### config.mk
export PLATFORM = asap7
export DESIGN_NAME = axis_frame_player
export DESIGN_NICKNAME = d
export VERILOG_FILES = /design/src/rtl/axis_frame_player_pkg.sv /design/src/rtl/axis_skid.sv /design/src/rtl/axis_frame_player.sv
export SDC_FILE = /design/constraint.sdc
export NUM_CORES = 2
export LEC_CHECK = 0
export ABC_CLOCK_PERIOD_IN_PS = 390
export BUFFER_PORTS_ARGS = -buffer_cell BUFx2_ASAP7_75t_R
export CORE_ASPECT_RATIO = 0.5
export CORE_MARGIN = 2.5
export CORE_UTILIZATION = 50
export CORNER = BC
export CTS_CLUSTER_DIAMETER = 15
export DETAILED_ROUTE_END_ITERATION = 8
export GPL_TIMING_DRIVEN = 1
export PLACE_DENSITY = 0.69
export SYNTH_ARGS = -nofsm -noshare
export SYNTH_HDL_FRONTEND = slang
export SYNTH_SLANG_ARGS = --single-unit
export TNS_END_PERCENT = 10
### constraint.sdc
# times in ps, capacitances in fF
create_clock -name clk -period 390 [get_ports clk]
set_input_delay 117 -clock clk [delete_from_list [all_inputs] [get_ports clk]]
set_output_delay 117 -clock clk [all_outputs]
set_load 2 [all_outputs]
### src/rtl/axis_frame_player_pkg.sv
// rtl/axis_frame_player_pkg.sv - shared types and helpers for the frame player
package axis_frame_player_pkg;

    localparam int CX_WIDTH = 16;

    typedef struct packed {
        logic signed [CX_WIDTH-1:0] im;
        logic signed [CX_WIDTH-1:0] re;
    } cx_t;

    typedef enum logic [1:0] {
        IDLE,
        PLAY,
        DRAIN
    } player_state_t;

    function automatic int addr_w(input int depth);
        return (depth > 1) ? $clog2(depth) : 1;
    endfunction

endpackage

### src/rtl/axis_skid.sv
// rtl/axis_skid.sv - 2-entry AXI-Stream skid buffer carrying tdata, tlast and tuser
module axis_skid #(
    parameter int DATA_W = 32,
    parameter int USER_W = 8
) (
    input  logic              clk,
    input  logic              rst,
    input  logic              flush,
    input  logic [DATA_W-1:0] s_axis_tdata,
    input  logic              s_axis_tvalid,
    output logic              s_axis_tready,
    input  logic              s_axis_tlast,
    input  logic [USER_W-1:0] s_axis_tuser,
    output logic [DATA_W-1:0] m_axis_tdata,
    output logic              m_axis_tvalid,
    input  logic              m_axis_tready,
    output logic              m_axis_tlast,
    output logic [USER_W-1:0] m_axis_tuser,
    output logic [1:0]        count
);

    localparam int EW = DATA_W + 1 + USER_W;

    logic [EW-1:0] ent_q [2];
    logic          wr_ptr_q;
    logic          rd_ptr_q;
    logic [1:0]    count_q;
    logic          push;
    logic          pop;

    assign s_axis_tready = (count_q != 2'd2);
    assign m_axis_tvalid = (count_q != 2'd0);
    assign push          = s_axis_tvalid && s_axis_tready;
    assign pop           = m_axis_tvalid && m_axis_tready;
    assign count         = count_q;

    // Head entry drives the outputs directly, so it holds steady while stalled.
    assign {m_axis_tdata, m_axis_tlast, m_axis_tuser} = ent_q[rd_ptr_q];

    always_ff @(posedge clk) begin
        if (rst || flush) begin
            ent_q[0] <= '0;
            ent_q[1] <= '0;
            wr_ptr_q <= 1'b0;
            rd_ptr_q <= 1'b0;
            count_q  <= 2'd0;
        end else begin
            if (push) begin
                ent_q[wr_ptr_q] <= {s_axis_tdata, s_axis_tlast, s_axis_tuser};
                wr_ptr_q        <= ~wr_ptr_q;
            end
            if (pop) begin
                rd_ptr_q <= ~rd_ptr_q;
            end
            count_q <= count_q + {1'b0, push} - {1'b0, pop};
        end
    end

endmodule

### src/rtl/axis_frame_player.sv
// rtl/axis_frame_player.sv - replays a loaded sample buffer as framed AXI-Stream traffic
module axis_frame_player
    import axis_frame_player_pkg::*;
#(
    parameter int WIDTH     = 16,
    parameter int DEPTH     = 64,
    parameter int FRAME_LEN = DEPTH,
    parameter int CNT_WID   = 8
) (
    input  logic                        clk,
    input  logic                        rst,
    input  logic                        wr_en,
    input  logic [addr_w(DEPTH)-1:0]    wr_addr,
    input  logic [2*WIDTH-1:0]          wr_data,
    input  logic                        start,
    input  logic                        stop,
    input  logic                        loop,
    input  logic [CNT_WID-1:0]          nframes,
    output logic [2*WIDTH-1:0]          m_axis_tdata,
    output logic                        m_axis_tvalid,
    input  logic                        m_axis_tready,
    output logic                        m_axis_tlast,
    output logic [CNT_WID-1:0]          m_axis_tuser,
    output logic                        busy,
    output logic                        done,
    output logic                        wr_err
);

    localparam int AW = addr_w(DEPTH);
    localparam int DW = 2 * WIDTH;

    if ((DEPTH % FRAME_LEN) != 0) begin : g_frame_len_check
        $error("axis_frame_player: DEPTH must be a multiple of FRAME_LEN");
    end

    player_state_t      state_q, state_d;
    logic [DW-1:0]      mem [DEPTH];
    logic [AW-1:0]      rd_addr_q;
    logic [CNT_WID-1:0] iss_frame_q;
    logic [CNT_WID-1:0] frames_left_q;
    logic               rd_valid_q;
    logic               rd_last_q;
    logic [DW-1:0]      rd_data_q;
    logic [CNT_WID-1:0] rd_user_q;
    logic               loop_q;
    logic               stop_q;
    logic               done_q;
    logic               wr_err_q;

    logic               skid_in_valid;
    logic               skid_in_ready;
    logic               skid_tvalid;
    logic               skid_tready;
    logic [1:0]         skid_count;

    logic               zero_start;
    logic               wr_ok;
    logic               rd_last;
    logic               pop;
    logic               last_hs;
    logic               end_play;
    logic               issue;
    logic               done_d;
    logic [2:0]         occ_after;

    assign zero_start = !loop && (nframes == '0);
    assign wr_ok      = wr_en && (state_q == IDLE);
    assign rd_last    = ((int'(rd_addr_q) % FRAME_LEN) == (FRAME_LEN - 1));

    assign m_axis_tvalid = skid_tvalid && (state_q == PLAY);
    assign skid_tready   = m_axis_tready && (state_q == PLAY);
    assign pop           = m_axis_tvalid && m_axis_tready;
    assign last_hs       = pop && m_axis_tlast;
    assign end_play      = last_hs && (stop_q || stop || (!loop_q && (frames_left_q == CNT_WID'(1))));

    // Occupancy the skid will have once the in-flight read lands; a new read is safe while <= 1.
    assign occ_after = {1'b0, skid_count} + {2'b00, rd_valid_q} - {2'b00, pop};

    assign skid_in_valid = rd_valid_q && (state_q == PLAY) && skid_in_ready;

    assign busy   = (state_q != IDLE);
    assign done   = done_q;
    assign wr_err = wr_err_q;

    always_comb begin
        state_d = state_q;
        issue   = 1'b0;
        done_d  = 1'b0;
        unique case (state_q)
            IDLE: begin
                if (start) begin
                    if (zero_start) begin
                        done_d = 1'b1;
                    end else begin
                        state_d = PLAY;
                        issue   = 1'b1;
                    end
                end
            end
            PLAY: begin
                issue = (occ_after <= 3'd1);
                if (end_play) begin
                    state_d = DRAIN;
                end
            end
            DRAIN: begin
                state_d = IDLE;
                done_d  = 1'b1;
            end
            default: state_d = IDLE;
        endcase
    end

    // A write colliding with the start-cycle read is forwarded so it is seen by playback.
    always_ff @(posedge clk) begin
        if (wr_ok) begin
            mem[wr_addr] <= wr_data;
        end
        if (issue) begin
            rd_data_q <= (wr_ok && (wr_addr == rd_addr_q)) ? wr_data : mem[rd_addr_q];
        end
    end

    always_ff @(posedge clk) begin
        if (rst) begin
            state_q       <= IDLE;
            rd_addr_q     <= '0;
            iss_frame_q   <= '0;
            rd_valid_q    <= 1'b0;
            rd_last_q     <= 1'b0;
            rd_user_q     <= '0;
            loop_q        <= 1'b0;
            frames_left_q <= '0;
            stop_q        <= 1'b0;
            done_q        <= 1'b0;
            wr_err_q      <= 1'b0;
        end else begin
            state_q    <= state_d;
            done_q     <= done_d;
            wr_err_q   <= wr_en && (state_q != IDLE);
            rd_valid_q <= issue;
            if (issue) begin
                rd_last_q <= rd_last;
                rd_user_q <= iss_frame_q;
            end
            if (state_q == DRAIN) begin
                rd_addr_q   <= '0;
                iss_frame_q <= '0;
            end else if (issue) begin
                rd_addr_q <= rd_addr_q + 1'b1;
                if (rd_last) begin
                    iss_frame_q <= iss_frame_q + 1'b1;
                end
            end
            if (state_q == IDLE) begin
                stop_q <= start && stop && !zero_start;
                if (start) begin
                    loop_q        <= loop;
                    frames_left_q <= nframes;
                end
            end else if (state_q == DRAIN) begin
                stop_q <= 1'b0;
            end else begin
                if (stop) begin
                    stop_q <= 1'b1;
                end
                if (last_hs) begin
                    frames_left_q <= frames_left_q - 1'b1;
                end
            end
        end
    end

    // Entries prefetched past the final frame are discarded during DRAIN.
    axis_skid #(
        .DATA_W (DW),
        .USER_W (CNT_WID)
    ) u_skid (
        .clk           (clk),
        .rst           (rst),
        .flush         (state_q == DRAIN),
        .s_axis_tdata  (rd_data_q),
        .s_axis_tvalid (skid_in_valid),
        .s_axis_tready (skid_in_ready),
        .s_axis_tlast  (rd_last_q),
        .s_axis_tuser  (rd_user_q),
        .m_axis_tdata  (m_axis_tdata),
        .m_axis_tvalid (skid_tvalid),
        .m_axis_tready (skid_tready),
        .m_axis_tlast  (m_axis_tlast),
        .m_axis_tuser  (m_axis_tuser),
        .count         (skid_count)
    );

endmodule

==> flow_summary_export.csv <==
group,metric,value,unit
run_status,outcome,"finished, final reports clean",
timing,min_period_over_period,97.7,%
clock_network,cts-buffers-inserted,99,
die,num_rows,139,
timing,tightest_slew,260,ps
die,initial_core_util,50.4,%
min_path,min_from,"u_skid.ent_q[0][36]$_SDFFCE_PN0P_",
clock_network,cts_root_buffer,"BUFx16f",
critical_path,cp.arrival,468,ps
synth,yosys_warnings,1,
critical_path,start_kind,"register",
die,core,2840,µm²
timing,max_slew_margin,18.8,%
critical_path,reg2reg_from,"rd_addr_q[0]$_SDFFE_PP0P_",
drt,drcViolationCount,0,
layout,final_layout_size_suffix_gt1_share,20.3,%
timing,slew_violations,0,
timing,setup_ws,9.07,ps
critical_path,cp_slowest_cell,"DFFHQNx3",
global_route,first_global_vias,81000,
timing,setup_viol,0,
place,globalplace.congestion,0.594,
place,io_buffer_count,97,
timing,clock_skew,13.6,ps
timing,grt_setup_unrepaired,"false",
clock_network,clockBufferDepth,3,
die,die_w,80.6,µm
synth,synth.distinct_cells,39,
critical_path,cpMostUsedCell,"BUFx6f",
synth,syn_nets,11000,
global_route,grt_first_pass_wirelength,50100,µm
timing,hold_violations,0,
timing,tns,0,ps
critical_path,cp_max_fo,76,
layout,fillers,14000,
place,place_inst,11000,
min_path,hold_class,"reg2reg",
layout,layout_commonest_cell,"AO21x1",
power,p_per_area,16600,nW/µm²
drt,ant_nets,0,
drt,drtPass1Iterations,4,
critical_path,crit_path_cell_trace,"BUFx6f -> INVx6 -> BUFx6f -> NAND2x1 -> AO21x1 -> NAND2x1 -> BUFx6f -> OR4x1 -> OA211x2",
clock_network,clock-sinks,2205,
clock_network,hold_buffers,0,
synth,syn_avg_cell_area,0.130,µm²
layout,antenna_cells,0,
critical_path,critical-path-max-stage-delay,47,ps
global_route,grt_util_all_layers,11.5,%
critical_path,endpoint_kind,"register",
drt,drt_iter0_markers,2366,
drt,wire_per_inst,3.11,µm
flow_run,cap_viol_max_count,0,
synth,ys_seq_area_share,45.0,%
layout,syn_to_final_growth,3.58,%
die,pin_count,98,
synth,synthTopCellsByArea,"DFFHQNx1, AO21x1, NOR2x1, BUFx2, AND2x2",
die,die-height,42.8,µm
timing,maxClockFrequency,2630,MHz
layout,fin_nets,10700,
clock_network,clock_latency,98,ps
drt,via_per_inst,8.48,
synth,synth_area,1430,µm²
critical_path,cp-startpoint,"rd_addr_q[0]$_SDFFE_PP0P_",
drt,routed-via-count,94700,
power,vdd_drop_max,9.29,mV
critical_path,path_class,"reg2reg",
synth,syn_inst,11000,
critical_path,crit_buf_inv,4,
clock_network,cts_htree_levels,3,
layout,final_cell_mix,"AO21x1, DFFHQNx1, NOR2x1, AND2x2, OA211x2",
die,dieArea,3450,µm²
layout,fin_cells,11200,
drt,drt_wl_total,34700,µm
clock_network,clkSlewWorstSetupHoldPaths,18,ps
power,power.leakage,0.963,µW
place,pre_cts_ws,22.9,ps
global_route,grt_overflow_total,0,
synth,yosysTopAreaCell,"DFFHQNx1",
place,hpwl,23300,µm
synth,ys_seq_elements,2205,
synth,synth_top_area_share,45.0,%
clock_network,cts_tree,"done",
timing,period_needed,381,ps
critical_path,worstPathRequired,477,ps
global_route,grt_max_degree,98,
critical_path,cp_top_family,"buffers and inverters",
flip-flops by register name, indices dropped and copies added, names as in the netlist, named ones only:
name / count
wr_err: 1
frames_left_q: 8
rd_last_q: 1
u_skid.count: 2
u_skid.wr_ptr_q: 1
loop_q: 1
mem: 2048
rd_valid_q: 1
done: 1
iss_frame_q: 8
rd_user_q: 8
stop_q: 1
rd_addr_q: 6
u_skid.rd_ptr_q: 1
u_skid.ent_q: 82
state_q: 2
rd_data_q: 32
cell usage after synthesis, drive strengths merged:
library cell  number
AO32               4
AO221              7
AO21            2758
OAI22             43
OR3               83
AO22             125
AND2             759
OR4              169
OA22               1
AOI21             36
AO222             63
AND3             113
AOI211            63
OA211            371
AND4              12
NOR2            2059
OAI21             54
INV              333
AND5               3
BUF             1102
OR5                1
DFFHQN          2205
XNOR2             13
OA21              50
NAND2            352
XOR2               1
OR2               78
AOI22            126
layout make-up:
type	count	area, µm²	share of cell area [%]
Clock inverter	36	3.83	0.259
Sequential cell	2205	643	43.4
Multi-Input combinational cell	7344	688	46.5
Tap cell	489	14.3	0.963
Clock buffer	145	53.3	3.60
Inverter	333	14.7	0.994
Timing Repair Buffer	615	62.5	4.22
cell families after synthesis:
family	after synthesis	synth area share (%)
AO/OA/AOI/OAI	3701	25.5
XOR/XNOR	14	0.157
buffers and inverters	1435	6.87
flip-flops	2205	45.0
AND/OR/NAND/NOR	3629	22.4
path summary, 6_finish.rpt:
kind                                                     endpoint  slack (ps)  cells after the start
worst min-delay path            u_skid.ent_q[0][36]$_SDFFCE_PN0P_          37                      1
worst min register to register  u_skid.ent_q[0][36]$_SDFFCE_PN0P_          37                      1
worst max-delay path                      rd_data_q[25]$_DFFE_PP_           9                      9
worst max register to register            rd_data_q[25]$_DFFE_PP_           9                      9
metrics by stage:
stage / hold WS [ps] / total power (µW) / area [µm²] / utilization [%]
after detailed placement: 36.8 / 17600 / 1420 / 50.2
final: 37.0 / 24600 / 1480 / 52.2
after CTS: 10.7 / 24600 / 1480 / 52.2
after floorplan: 35.8 / 17100 / 1430 / -
after global placement: 36.5 / 17600 / 1420 / 50.2
after global routing: 26.9 / 25200 / 1480 / 52.2
routing by layer:
layer / wire (µm) / vias to the layer above / global-route usage, %
M7: 0 / - / 0
M5: 589 / 4 / 1.34
M1: - / 36000 / -
M3: 15600 / 5566 / 22.0
M4: 4690 / 401 / 3.86
M2: 13800 / 52700 / 29.1
M6: 2 / 0 / 0
what timing repair did:
item / CTS / global route
hold endpoints to repair: 0 / 0
setup endpoints to repair: 27 / 28
gates resized for setup: 0 / 0
setup buffers: 1 / 6
report_power, final:
part	total [µW]	leakage, µW	internal, µW	switching (µW)
clock network	7230	0.0571	4160	3070
registers	12200	0.307	11000	1160
logic	5240	0.599	3070	2180
total	24600	0.963	18200	6410
No activity file was read; power rests on OpenSTA's default activity.
